## src/rtl/if_prefetch_buffer_pkg.sv

```systemverilog
// Shared types and constants for the instruction-fetch prefetch buffer.
package if_pkg;

    typedef struct packed {
        logic [31:0] pc;
        logic [31:0] instr;
    } fetch_entry_t;

    localparam logic [31:0] IMEM_ALIGN_MASK = 32'hFFFF_FFFC;
    localparam logic [31:0] IF_BOOT_ADDR    = 32'h0000_0000;

    function automatic logic [31:0] align_word(input logic [31:0] addr);
        return addr & IMEM_ALIGN_MASK;
    endfunction

endpackage

```

## src/rtl/if_prefetch_buffer_if.sv

```systemverilog
// Instruction-memory fetch bus: req/gnt address phase, in-order rvalid data phase.
interface if_prefetch_buffer_if;
    logic        req;
    logic [31:0] addr;
    logic        gnt;
    logic        rvalid;
    logic [31:0] rdata;

    modport master (output req, addr, input gnt, rvalid, rdata);
    modport slave  (input req, addr, output gnt, rvalid, rdata);
endinterface

```

## src/rtl/if_prefetch_buffer_fifo.sv

```systemverilog
// Synchronous FIFO of fetch entries with flush; used for PC tags and for buffered instructions.
module if_fifo
    import if_pkg::*;
#(
    parameter int DEPTH = 4
) (
    input  logic                   clk,
    input  logic                   rstn,
    input  logic                   flush_i,
    input  logic                   push_i,
    input  fetch_entry_t           data_i,
    input  logic                   pop_i,
    output fetch_entry_t           data_o,
    output logic [$clog2(DEPTH):0] count_o,
    output logic                   empty_o,
    output logic                   full_o
);
    localparam int AW = $clog2(DEPTH);

    fetch_entry_t  mem_r [DEPTH];
    logic [AW-1:0] wr_ptr_r;
    logic [AW-1:0] rd_ptr_r;
    logic [AW:0]   count_r;
    logic          do_push_s;
    logic          do_pop_s;

    assign do_push_s = push_i & ~flush_i;
    assign do_pop_s  = pop_i & ~flush_i & ~empty_o;

    // Storage, pointers and occupancy; flush wins over push/pop.
    always_ff @(posedge clk or negedge rstn) begin
        if (!rstn) begin
            wr_ptr_r <= AW'(0);
            rd_ptr_r <= AW'(0);
            count_r  <= (AW+1)'(0);
            for (int i = 0; i < DEPTH; i++) begin
                mem_r[i] <= fetch_entry_t'(64'h0);
            end
        end else if (flush_i) begin
            wr_ptr_r <= AW'(0);
            rd_ptr_r <= AW'(0);
            count_r  <= (AW+1)'(0);
        end else begin
            if (do_push_s) begin
                mem_r[wr_ptr_r] <= data_i;
                wr_ptr_r        <= wr_ptr_r + AW'(1);
            end
            if (do_pop_s) begin
                rd_ptr_r <= rd_ptr_r + AW'(1);
            end
            count_r <= count_r + {{AW{1'b0}}, do_push_s} - {{AW{1'b0}}, do_pop_s};
        end
    end

    assign data_o  = mem_r[rd_ptr_r];
    assign count_o = count_r;
    assign empty_o = (count_r == (AW+1)'(0));
    assign full_o  = (count_r == (AW+1)'(DEPTH));

endmodule

```

## src/rtl/if_prefetch_buffer.sv

```systemverilog
// Instruction prefetch buffer: credit-limited fetch issue, in-order buffering, redirect flush.
// Optional IF_PREFETCH_BYPASS_EN forwards a response straight to decode when the buffer is empty.
module if_prefetch_buffer
    import if_pkg::*;
#(
    parameter int          DEPTH     = 4,
    parameter logic [31:0] BOOT_ADDR = IF_BOOT_ADDR
) (
    input  logic                        clk,
    input  logic                        rstn,
    input  logic                        redirect_i,
    input  logic [31:0]                 redirect_addr_i,
    if_prefetch_buffer_if.master        imem,
    output logic                        instr_valid_o,
    output logic [31:0]                 instr_o,
    output logic [31:0]                 instr_pc_o,
    input  logic                        instr_ready_i
);
    localparam int CW = $clog2(DEPTH) + 1;

    logic [31:0]   fetch_pc_r;
    logic [CW-1:0] outstanding_r;
    logic [CW-1:0] discard_r;
    logic          run_r;

    logic [CW-1:0] outstanding_nxt_s;
    logic [CW:0]   credit_sum_s;
    logic [CW-1:0] ibuf_count_s;
    logic [CW-1:0] tag_count_s;
    logic          gnt_fire_s;
    logic          drop_s;
    logic          bypass_s;
    logic          ibuf_push_s;
    logic          ibuf_pop_s;
    logic          ibuf_empty_s;
    logic          ibuf_full_s;
    logic          tag_empty_s;
    logic          tag_full_s;
    fetch_entry_t  tag_in_s;
    fetch_entry_t  tag_head_s;
    fetch_entry_t  ibuf_in_s;
    fetch_entry_t  ibuf_head_s;
    logic          unused_s;

    // Words in flight plus words buffered may never exceed the buffer size.
    assign credit_sum_s      = {1'b0, outstanding_r} + {1'b0, ibuf_count_s};
    assign imem.req          = run_r & (credit_sum_s < (CW+1)'(DEPTH));
    assign imem.addr         = fetch_pc_r;
    assign gnt_fire_s        = imem.req & imem.gnt;
    assign drop_s            = (discard_r != {CW{1'b0}});
    assign outstanding_nxt_s = outstanding_r + {{(CW-1){1'b0}}, gnt_fire_s}
                                             - {{(CW-1){1'b0}}, imem.rvalid};

`ifdef IF_PREFETCH_BYPASS_EN
    assign bypass_s = ibuf_empty_s & ~drop_s & imem.rvalid & ~redirect_i;
`else
    assign bypass_s = 1'b0;
`endif

    assign tag_in_s    = '{pc: fetch_pc_r, instr: 32'h0000_0000};
    assign ibuf_in_s   = '{pc: tag_head_s.pc, instr: imem.rdata};
    assign ibuf_push_s = imem.rvalid & ~drop_s & ~(bypass_s & instr_ready_i);
    assign ibuf_pop_s  = ~ibuf_empty_s & ~redirect_i & instr_ready_i;

    assign instr_valid_o = (~ibuf_empty_s | bypass_s) & ~redirect_i;
    assign instr_o       = bypass_s ? imem.rdata    : ibuf_head_s.instr;
    assign instr_pc_o    = bypass_s ? tag_head_s.pc : ibuf_head_s.pc;

    // Fetch PC, in-flight count and stale-response count; redirect overrides the PC advance.
    always_ff @(posedge clk or negedge rstn) begin
        if (!rstn) begin
            fetch_pc_r    <= BOOT_ADDR;
            outstanding_r <= {CW{1'b0}};
            discard_r     <= {CW{1'b0}};
            run_r         <= 1'b0;
        end else begin
            run_r         <= 1'b1;
            outstanding_r <= outstanding_nxt_s;
            if (redirect_i) begin
                fetch_pc_r <= align_word(redirect_addr_i);
                discard_r  <= outstanding_nxt_s;
            end else begin
                if (gnt_fire_s) begin
                    fetch_pc_r <= fetch_pc_r + 32'd4;
                end
                if (imem.rvalid && drop_s) begin
                    discard_r <= discard_r - {{(CW-1){1'b0}}, 1'b1};
                end
            end
        end
    end

    // The tag queue is never flushed: every response, stale or not, retires its tag.
    if_fifo #(.DEPTH(DEPTH)) u_tag_fifo (
        .clk     (clk),
        .rstn    (rstn),
        .flush_i (1'b0),
        .push_i  (gnt_fire_s),
        .data_i  (tag_in_s),
        .pop_i   (imem.rvalid),
        .data_o  (tag_head_s),
        .count_o (tag_count_s),
        .empty_o (tag_empty_s),
        .full_o  (tag_full_s)
    );

    if_fifo #(.DEPTH(DEPTH)) u_ibuf_fifo (
        .clk     (clk),
        .rstn    (rstn),
        .flush_i (redirect_i),
        .push_i  (ibuf_push_s),
        .data_i  (ibuf_in_s),
        .pop_i   (ibuf_pop_s),
        .data_o  (ibuf_head_s),
        .count_o (ibuf_count_s),
        .empty_o (ibuf_empty_s),
        .full_o  (ibuf_full_s)
    );

    assign unused_s = ^{tag_head_s.instr, tag_count_s, tag_empty_s, tag_full_s, ibuf_full_s};

endmodule

```

## src/flat_wrapper.sv

```systemverilog
// flat-port wrapper written by rule: the top's interface ports become plain ports
module if_prefetch_buffer_flat import if_pkg::*;
#(
    parameter int          DEPTH     = 4,
    parameter logic [31:0] BOOT_ADDR = IF_BOOT_ADDR
)
  (clk, rstn, redirect_i, redirect_addr_i, instr_valid_o, instr_o, instr_pc_o, instr_ready_i, imem_req, imem_addr, imem_gnt, imem_rvalid, imem_rdata);
  if_prefetch_buffer_if imem_i ();
  input  logic clk;
  input  logic rstn;
  input  logic redirect_i;
  input  logic [31:0] redirect_addr_i;
  output logic instr_valid_o;
  output logic [31:0] instr_o;
  output logic [31:0] instr_pc_o;
  input  logic instr_ready_i;
  output wire logic [$bits(imem_i.req)-1:0] imem_req;
  output wire logic [$bits(imem_i.addr)-1:0] imem_addr;
  input wire logic [$bits(imem_i.gnt)-1:0] imem_gnt;
  input wire logic [$bits(imem_i.rvalid)-1:0] imem_rvalid;
  input wire logic [$bits(imem_i.rdata)-1:0] imem_rdata;
  assign imem_req = imem_i.req;
  assign imem_addr = imem_i.addr;
  assign imem_i.gnt = imem_gnt;
  assign imem_i.rvalid = imem_rvalid;
  assign imem_i.rdata = imem_rdata;
  if_prefetch_buffer #(.DEPTH(DEPTH), .BOOT_ADDR(BOOT_ADDR)) u_core (.clk(clk), .rstn(rstn), .redirect_i(redirect_i), .redirect_addr_i(redirect_addr_i), .imem(imem_i), .instr_valid_o(instr_valid_o), .instr_o(instr_o), .instr_pc_o(instr_pc_o), .instr_ready_i(instr_ready_i));
endmodule
```

## config.mk

```make
export PLATFORM = ihp-sg13g2
export DESIGN_NAME = if_prefetch_buffer_flat
export DESIGN_NICKNAME = d
export VERILOG_FILES = /design/src/rtl/if_prefetch_buffer_pkg.sv /design/src/rtl/if_prefetch_buffer_if.sv /design/src/rtl/if_prefetch_buffer_fifo.sv /design/src/rtl/if_prefetch_buffer.sv /design/src/flat_wrapper.sv
export SDC_FILE = /design/constraint.sdc
export NUM_CORES = 1
export LEC_CHECK = 0
export ABC_CLOCK_PERIOD_IN_PS = 1800
export BUFFER_PORTS_ARGS = -buffer_cell sg13g2_buf_2
export CAP_MARGIN = 20
export CORE_MARGIN = 24
export CORE_UTILIZATION = 40
export CTS_CLUSTER_DIAMETER = 150
export CTS_CLUSTER_SIZE = 5
export DETAILED_ROUTE_END_ITERATION = 12
export PLACE_DENSITY = 0.57
export SKIP_LAST_GASP = 1
export SLEW_MARGIN = 10
export SYNTH_ARGS = -nofsm -noshare
export SYNTH_HDL_FRONTEND = slang
export SYNTH_HIERARCHICAL = 1
export SYNTH_SLANG_ARGS = --single-unit
export TNS_END_PERCENT = 5
```

## constraint.sdc

```tcl
create_clock -name clk -period 1.8 [get_ports clk]
set_input_delay 0.36 -clock clk [delete_from_list [all_inputs] [get_ports clk]]
set_output_delay 0.36 -clock clk [all_outputs]
set_load 0.1 [all_outputs]
```

==> results of run 1 <==
state kept, by name (all words and copies together), names as in the netlist:
name	count
u_core/u_ibuf_fifo/mem_r	256
u_core/u_tag_fifo/mem_r	128
u_core/imem.addr	30
u_core/discard_r	3
u_core/outstanding_r	3
u_core/u_ibuf_fifo/count_o	3
u_core/u_tag_fifo/count_o	3
u_core/u_ibuf_fifo/rd_ptr_r	2
u_core/u_ibuf_fifo/wr_ptr_r	2
u_core/u_tag_fifo/rd_ptr_r	2
u_core/u_tag_fifo/wr_ptr_r	2
u_core/run_r	1
layout make-up:
class	instances	area, sq um	share of cell area [%]
Sequential cell	435	21300	46.9
Multi-Input combinational cell	721	13200	29.0
Timing Repair Buffer	400	5680	12.5
Clock buffer	113	5130	11.3
Tie cell	12	87.1	0.192
Inverter	10	54.4	0.120
stage by stage:
stage | instances | setup TNS [ns] | total power (uW)
global route | 1691 | -0.987 | 39400
CTS | 1691 | -0.259 | 38500
detailed placement | 1578 | -2.35 | 25800
floorplan | 1273 | 0 | 22100
finish | 1691 | 0 | 38300
global placement | 1577 | -0.497 | 25800
repair_timing:
| action | 4_1_cts | 5_1_grt |
|---|---|---|
| resized for setup | 6 | 4 |
| setup endpoints to repair | 29 | 51 |
| hold buffers | 0 | 0 |
| gates cloned | 0 | 0 |
| setup buffers | 0 | 0 |
per-layer routing:
metal | routed length, um | vias up | track usage (%)
Metal5 | 0 | - | 0
Metal4 | 321 | 0 | 0.00689
Metal3 | 31500 | 51 | 12.2
Metal2 | 32300 | 5352 | 15.2
Metal1 | - | 5928 | -
how the worst max path moves through the flow:
stage                     slack (ns)                      startpoint                           to  depth (start not counted)
after floorplan                 0.06             u_core/imem.addr[9]         u_core/imem.addr[15]                          7
after global placement         -0.02                     imem_rvalid  u_core/u_ibuf_fifo/mem_r[7]                          9
after detailed placement       -0.05                     imem_rvalid  u_core/u_ibuf_fifo/mem_r[7]                          9
after CTS                      -0.04  u_core/u_ibuf_fifo/rd_ptr_r[0]                  instr_o[21]                          5
after global routing           -0.05  u_core/u_ibuf_fifo/rd_ptr_r[0]                instr_pc_o[1]                          4
final                           0.07  u_core/u_ibuf_fifo/rd_ptr_r[0]                instr_pc_o[9]                          4
worst max-delay path, cell delays in order (launching register included):
cell,delay [ns]
dfrbpq_1,0.21
buf_8,0.12
buf_2,0.22
mux4_1,0.36
buf_16,0.12
power groups by stage:
stage	sequential [uW]	clock (uW)	combinational [uW]
floorplan	16700	0	5360
global placement	16700	0	9060
detailed placement	16800	0	9090
CTS	16700	12700	9160
global route	16800	13100	9490
finish	16700	12600	9020
==> results_dict.tcl, run 1 <==
set metrics [dict create \
    pwr-share-clk_pct 32.9 \
    fin_crit_ns 1.73 \
    cts_tree "done" \
    rr_startpoint "u_core/discard_r[0]" \
    final_cell_mix "435 x dfrbpq_1, 392 x mux2_1, 168 x buf_2, 165 x buf_16, 142 x buf_1" \
    period_share_pct 96.0 \
    setup_viol 0 \
    rsz0062_at_grt "yes" \
    combPwrFrac_pct 23.6 \
    post-dp-hpwl_mm 47.2 \
    p_leak_uw 3.25 \
    start_util_pct 40.6 \
    clock-root-buffer "buf_16" \
    dpl_worst_slack_ns -0.0516 \
    num_antenna_cells 0 \
    p_per_area_mw_per_mm2 842 \
    final_area_sq_mm 0.0454 \
    fin_skew_ns 0.00535 \
    drv_slew 0 \
    start_kind "flip-flop" \
    design.core.area_sq_mm 0.0903 \
    hold_ws_ns 0.200 \
    cts_inserted_buffers 104 \
    cp-end-kind "output port" \
    fillCellCount 4594 \
    max_freq_mhz 579 \
    status "finished, violations left" \
    dpl-instance-area_sq_mm 0.0403 \
    final_util_pct 50.3 \
    layout-drive-gt1-share_pct 22.6 \
    drv_cap 0 \
    r2r_cells 8 \
    first_global_vias 13000 \
    reg2reg_slack_ns 0.23 \
    portBuffers 163 \
    die_x_um 351 \
    min_to "u_core/imem.addr[7]" \
    holdCritPathClass "input pin to flip-flop" \
    holdPathStages 3 \
    worstHoldStart "redirect_addr_i[7]" \
    grt_pass1_wl_mm 97.1 \
    die_h_um 351 \
    p_int_uw 29400 \
    syn_area_per_cell_sq_um 29.0 \
    wire_per_inst_um 37.9 \
    clkLatencyLatePin_ns 0.32 \
    htree_levels 4 \
    vias_per_cell 6.70 \
    violations "fanout limit" \
    r2r-end "u_core/u_ibuf_fifo/mem_r[145]" \
    p_sw_uw 8850 \
    pwr-share-seq_pct 43.5 \
    taps 0 \
    clkTransAtPathRegs_ns 0.02 \
    peakVddDrop_mv 9.25 \
    clockBufferDepth 3 \
    ant_nets 0 \
    setup_ws_ns 0.0726 \
    syn_inst 1263 \
    path_class "flip-flop to output port" \
    yosysWarnings 6 \
    firstDrtPassIters 4 \
    antenna_found_initial 0 \
    final_hold_viol_count 0 \
    drt_iter0_markers 340 \
    place.gp.congestion 0.527 \
    syn_area_sq_mm 0.0366 \
    num_rows 79 \
    slew_headroom_pct 85.2 \
    routed_wl_mm 64.1 \
    drc 0 \
    via_count 11300 \
    gr-total-overflow 0 \
    clock_sinks 435 \
    die_area_sq_mm 0.123 \
    drv_fanout 1 \
    grt_max_degree 17 \
    ioPinCount 168 \
    required_ns 1.44 \
    layout_commonest_cell "dfrbpq_1" \
    swShare_pct 23.1 \
    grt_use_total_pct 6.79 \
    nets 1754 \
    area_delta_synth_final_pct 24.0 \
    critPathMaxFanout 8 \
    arrival_ns 1.37 \
    worst_pin_slew_ns 0.370 \
]
Power figures use the tool's default switching activity.
==> inputs of run 2 (changes only) <==
- MAX_ROUTING_LAYER: not set -> Metal4
==> run 2 against run 1 <==
The flow still finishes with violations (fanout limit). Largest cell class unchanged. Die area did not move. Final area is the same. Register-to-register slack worse by 0.06 ns.
==> results_dict.tcl, run 2 (synthesized netlist as in run 1, its figures left out) <==
set metrics [dict create \
    drv_slew 0 \
    critPathMaxFanout 8 \
    taps 0 \
    die_area_sq_mm 0.123 \
    holdCritPathClass "input pin to flip-flop" \
    worst_path_max_delay_cell "mux4_1" \
    max_freq_mhz 581 \
    dp.cells 1578 \
    first_global_vias 13100 \
    slew_headroom_pct 85.3 \
    largest_reg_flops 256 \
    area_delta_synth_final_pct 24.0 \
    clock-root-buffer "buf_16" \
    start_util_pct 40.6 \
    setup_ws_ns 0.0774 \
    fin_skew_ns 0.00580 \
    worst_pin_slew_ns 0.369 \
    clockBufferDepth 3 \
    peakVddDrop_mv 9.28 \
    place.gp.congestion 0.638 \
    rsz0062_at_grt "yes" \
    crit_start "u_core/u_ibuf_fifo/rd_ptr_r[0]" \
    post-dp-hpwl_mm 47.2 \
    cts_tree "done" \
    rr_startpoint "u_core/discard_r[0]" \
    critPathCapture "instr_o[17]" \
    vias_per_cell 6.70 \
    final_cell_mix "435 x dfrbpq_1, 392 x mux2_1, 168 x buf_2, 165 x buf_16, 142 x buf_1" \
    num_rows 79 \
    fin_crit_ns 1.72 \
    nets 1754 \
    start_kind "flip-flop" \
    die_x_um 351 \
    worstPathCellList "buf_8 > buf_2 > buf_8 > mux4_1 > buf_2" \
    wire_per_inst_um 37.9 \
    fin_cells 1691 \
    grt_max_degree 17 \
    gr-total-overflow 0 \
    die_h_um 351 \
    metal4WireLength_um 343 \
    drv_cap 0 \
    antenna_found_initial 0 \
    clkLatencyLatePin_ns 0.32 \
    drt-metal2-wl_mm 32.3 \
    firstDrtPassIters 4 \
    portBuffers 163 \
    required_ns 1.44 \
    r2r-end "u_core/u_ibuf_fifo/mem_r[145]" \
    p_leak_uw 3.25 \
    top_layer "Metal4" \
    path_class "flip-flop to output port" \
    grt_pass1_wl_mm 97.4 \
    via_count 11300 \
    routed_wl_mm 64.1 \
    clkTransAtPathRegs_ns 0.02 \
    violations "fanout limit" \
    ant_nets 0 \
    reg2reg_slack_ns 0.17 \
    drv_fanout 1 \
    top_register "u_core/u_ibuf_fifo/mem_r" \
    cts_inserted_buffers 104 \
    slowest_delay_ns 0.25 \
    clock_sinks 435 \
    drc 0 \
    r2r_cells 8 \
    setup_viol 0 \
    ioPinCount 168 \
    design.core.area_sq_mm 0.0903 \
    num_antenna_cells 0 \
    layout-drive-gt1-share_pct 22.6 \
    status "finished, violations left" \
    arrival_ns 1.36 \
    grt_use_total_pct 9.38 \
    dpl_worst_slack_ns -0.0516 \
    cts_hold_buf 0 \
    htree_levels 4 \
    final_area_sq_mm 0.0454 \
    metal3_wirelength_mm 31.4 \
    dpl-instance-area_sq_mm 0.0403 \
    p_per_area_mw_per_mm2 842 \
    period_share_pct 95.7 \
    cp-end-kind "output port" \
    layout_commonest_cell "dfrbpq_1" \
    drt_iter0_markers 312 \
    final_hold_viol_count 0 \
]
run 2: cell counts in the layout (fill, tap and decap cells not counted):
No cell type changed its count.
run 2: worst min path at each step:
| stage | end | slack (ns) | startpoint | cells after the start |
|---|---|---|---|---|
| global route | u_core/imem.addr[26] | 0.14 | redirect_addr_i[26] | 3 |
| CTS | u_core/imem.addr[7] | 0.15 | redirect_addr_i[7] | 3 |
| finish | u_core/imem.addr[7] | 0.20 | redirect_addr_i[7] | 3 |
| floorplan | u_core/outstanding_r[2] | 0.28 | u_core/outstanding_r[2] | 1 |
| detailed placement | u_core/outstanding_r[2] | 0.31 | u_core/outstanding_r[2] | 1 |
| global placement | u_core/u_ibuf_fifo/mem_r[188] | 0.31 | u_core/u_ibuf_fifo/mem_r[188] | 1 |
run 2: metrics by stage:
step	power [uW]	util, %	hold slack (ns)	TNS [ns]
final	38300	50.3	0.201	0
after global routing	39400	50.3	0.144	-1.01
after CTS	38500	50.3	0.146	-0.259
after detailed placement	25800	44.6	0.309	-2.35
after global placement	25800	44.6	0.308	-0.497
after floorplan	22100	-	0.280	0
run 2: power by group:
part	internal (uW)	switching, uW
Sequential	15900	735
Combinational	4420	4600
Clock	9080	3520
Total	29400	8850
run 2: per-layer routing:
layer   GRT usage (%)  vias up
Metal1              -     5933
Metal2           15.3     5340
Metal3           12.1       49
Metal4        0.00689        0
Metal5              -        -
run 2: worst max-delay path, delay by kind of cell, from the launching register on:
kind     cells  cell delay, ns
buf+inv      4            0.58
mux          1            0.25
flops        1            0.21
run 2: area by class of cell:
| class | instances | area [sq um] |
|---|---|---|
| clock buffer | 113 | 5130 |
| fill | 4594 | 44900 |
| inverter | 10 | 54.4 |
| multi-input combinational | 721 | 13200 |
| sequential | 435 | 21300 |
| tie | 12 | 87.1 |
| timing repair buffer | 400 | 5680 |
run 2: repair_timing:
item,4_1_cts,5_1_grt
endpoints found under the hold margin,0,0
setup buffers,0,0
gates resized for setup,6,4
pin swaps,0,0
setup endpoints to repair,29,51
==> inputs of run 3 (changes only) <==
- CORE_ASPECT_RATIO: not set -> 1.5
==> run 3 against run 2 <==
The run still ends with fanout limit unresolved. Clock skew grew 0.0065 ns. Critical path depth shrank 1. Via count grew 0.36%. Global-route usage grew 0.16 points. Sequential power is essentially flat. First-iteration DRC count grew 37%. Sequential cell count is the same. Final area grew 1.1%. Core utilization grew 0.46 points. Largest power group unchanged.
==> results_dict.tcl, run 3 (synthesized netlist as in run 1, its figures left out) <==
set metrics [dict create \
    status "finished, violations left" \
    violations "fanout limit" \
    clockBufferDepth 3 \
    required_ns 1.44 \
    area_delta_synth_final_pct 25.3 \
    top_register "u_core/u_ibuf_fifo/mem_r" \
    grt_max_degree 17 \
    layout-drive-gt1-share_pct 22.6 \
    top_layer "Metal4" \
    slowest_delay_ns 0.38 \
    worst_pin_slew_ns 0.390 \
    drv_cap 0 \
    cp-end-kind "output port" \
    portBuffers 163 \
    rsz0062_at_grt "yes" \
    dpl_worst_slack_ns -0.170 \
    setup_viol 0 \
    first_global_vias 13000 \
    critPathMaxFanout 7 \
    start_util_pct 40.5 \
    final_util_pct 50.8 \
    ant_nets 0 \
    worstPathCellList "buf_4 > buf_1 > mux4_1 > buf_16" \
    routed_wl_mm 65.3 \
    drt-metal2-wl_mm 35.2 \
    final_cell_mix "435 x dfrbpq_1, 392 x mux2_1, 176 x buf_16, 141 x buf_2, 139 x buf_1" \
    largest_reg_flops 256 \
    place.gp.congestion 0.607 \
    die_h_um 419 \
    taps 0 \
    start_kind "flip-flop" \
    nets 1748 \
    design.core.area_sq_mm 0.0905 \
    post-dp-hpwl_mm 48.2 \
    vias_per_cell 6.74 \
    die_area_sq_mm 0.124 \
    grt_use_total_pct 9.54 \
    clock_sinks 435 \
    fin_crit_ns 1.74 \
    dpl-instance-area_sq_mm 0.0408 \
    r2r_cells 9 \
    worst_path_max_delay_cell "mux4_1" \
    drt_iter0_markers 426 \
    max_freq_mhz 575 \
    ioPinCount 168 \
    layout_commonest_cell "dfrbpq_1" \
    fin_cells 1685 \
    drv_fanout 1 \
    wire_per_inst_um 38.7 \
    p_per_area_mw_per_mm2 843 \
    clkTransAtPathRegs_ns 0.02 \
    dp.cells 1572 \
    holdCritPathClass "input pin to flip-flop" \
    cts_hold_buf 0 \
    period_share_pct 96.7 \
    metal3_wirelength_mm 29.7 \
    path_class "flip-flop to output port" \
    num_rows 97 \
    clock-root-buffer "buf_16" \
    drc 0 \
    holdPathStages 3 \
    setup_ws_ns 0.0601 \
    firstDrtPassIters 4 \
    via_count 11400 \
    setup_tns_ns 0 \
    post-cts-setup-buffer-count 0 \
    fin_skew_ns 0.0123 \
    antenna_found_initial 0 \
    gr-total-overflow 0 \
    drv_slew 0 \
    cts_tree "done" \
    reg2reg_slack_ns 0.22 \
    htree_levels 4 \
    p_leak_uw 3.24 \
    metal4WireLength_um 346 \
    cts_inserted_buffers 104 \
    die_x_um 295 \
    final_hold_viol_count 0 \
    peakVddDrop_mv 15.9 \
    arrival_ns 1.38 \
    num_antenna_cells 0 \
    slew_headroom_pct 84.4 \
    final_area_sq_mm 0.0459 \
    clkLatencyLatePin_ns 0.33 \
    grt_pass1_wl_mm 99.3 \
]
-- run 3: changes by cell type in the layout (fill, tap and decap cells not counted), sizes merged --
cell / before / now
buf: 513 / 507
-- run 3: final cells by class --
cell class | instances | area [sq um]
fillers | 4604 | 44500
flip-flops and latches | 435 | 21300
multi-input cells | 721 | 13200
repair buffers | 394 | 6180
clock buffers | 113 | 5130
tie cells | 12 | 87.1
inverters | 10 | 54.4
-- run 3: final timing paths --
path | startpoint | to
max | u_core/u_ibuf_fifo/rd_ptr_r[0] | instr_pc_o[19]
min | redirect_addr_i[7] | u_core/imem.addr[7]
max reg2reg | u_core/discard_r[0] | u_core/u_ibuf_fifo/mem_r[141]
min reg2reg | u_core/u_tag_fifo/mem_r[102] | u_core/u_tag_fifo/mem_r[102]
max in group asynchronous | rstn | u_core/u_ibuf_fifo/mem_r[155]
min in group asynchronous | rstn | u_core/imem.addr[9]
-- run 3: per-layer routing --
| layer | vias up | global-route usage [%] |
|---|---|---|
| Metal1 | 5935 | - |
| Metal4 | 0 | 0 |
| Metal3 | 37 | 11.4 |
| Metal5 | - | - |
| Metal2 | 5391 | 16.8 |
-- run 3: timing repair --
action / in CTS / in global routing
resized for setup: 1 / 3
setup endpoints to repair: 28 / 42
endpoints found under the hold margin: 0 / 0
cloned: 0 / 0
-- run 3: power breakdown --
part	switching [uW]	internal [uW]
clock	3520	9080
combinational	4640	4790
sequential	743	15900
total	8910	29800
-- run 3: per-stage QoR --
stage | hold slack, ns | power [uW]
3_3_place_gp | 0.308 | 26200
2_1_floorplan | 0.280 | 22100
5_1_grt | 0.121 | 39800
6_report | 0.199 | 38700
4_1_cts | 0.124 | 38900
3_5_place_dp | 0.309 | 26300
-- run 3: critical path, delay by kind of cell (launching register included) --
kind	cells	cell delay (ns)
buffers and inverters	3	0.48
DFF	1	0.20
muxes	1	0.38
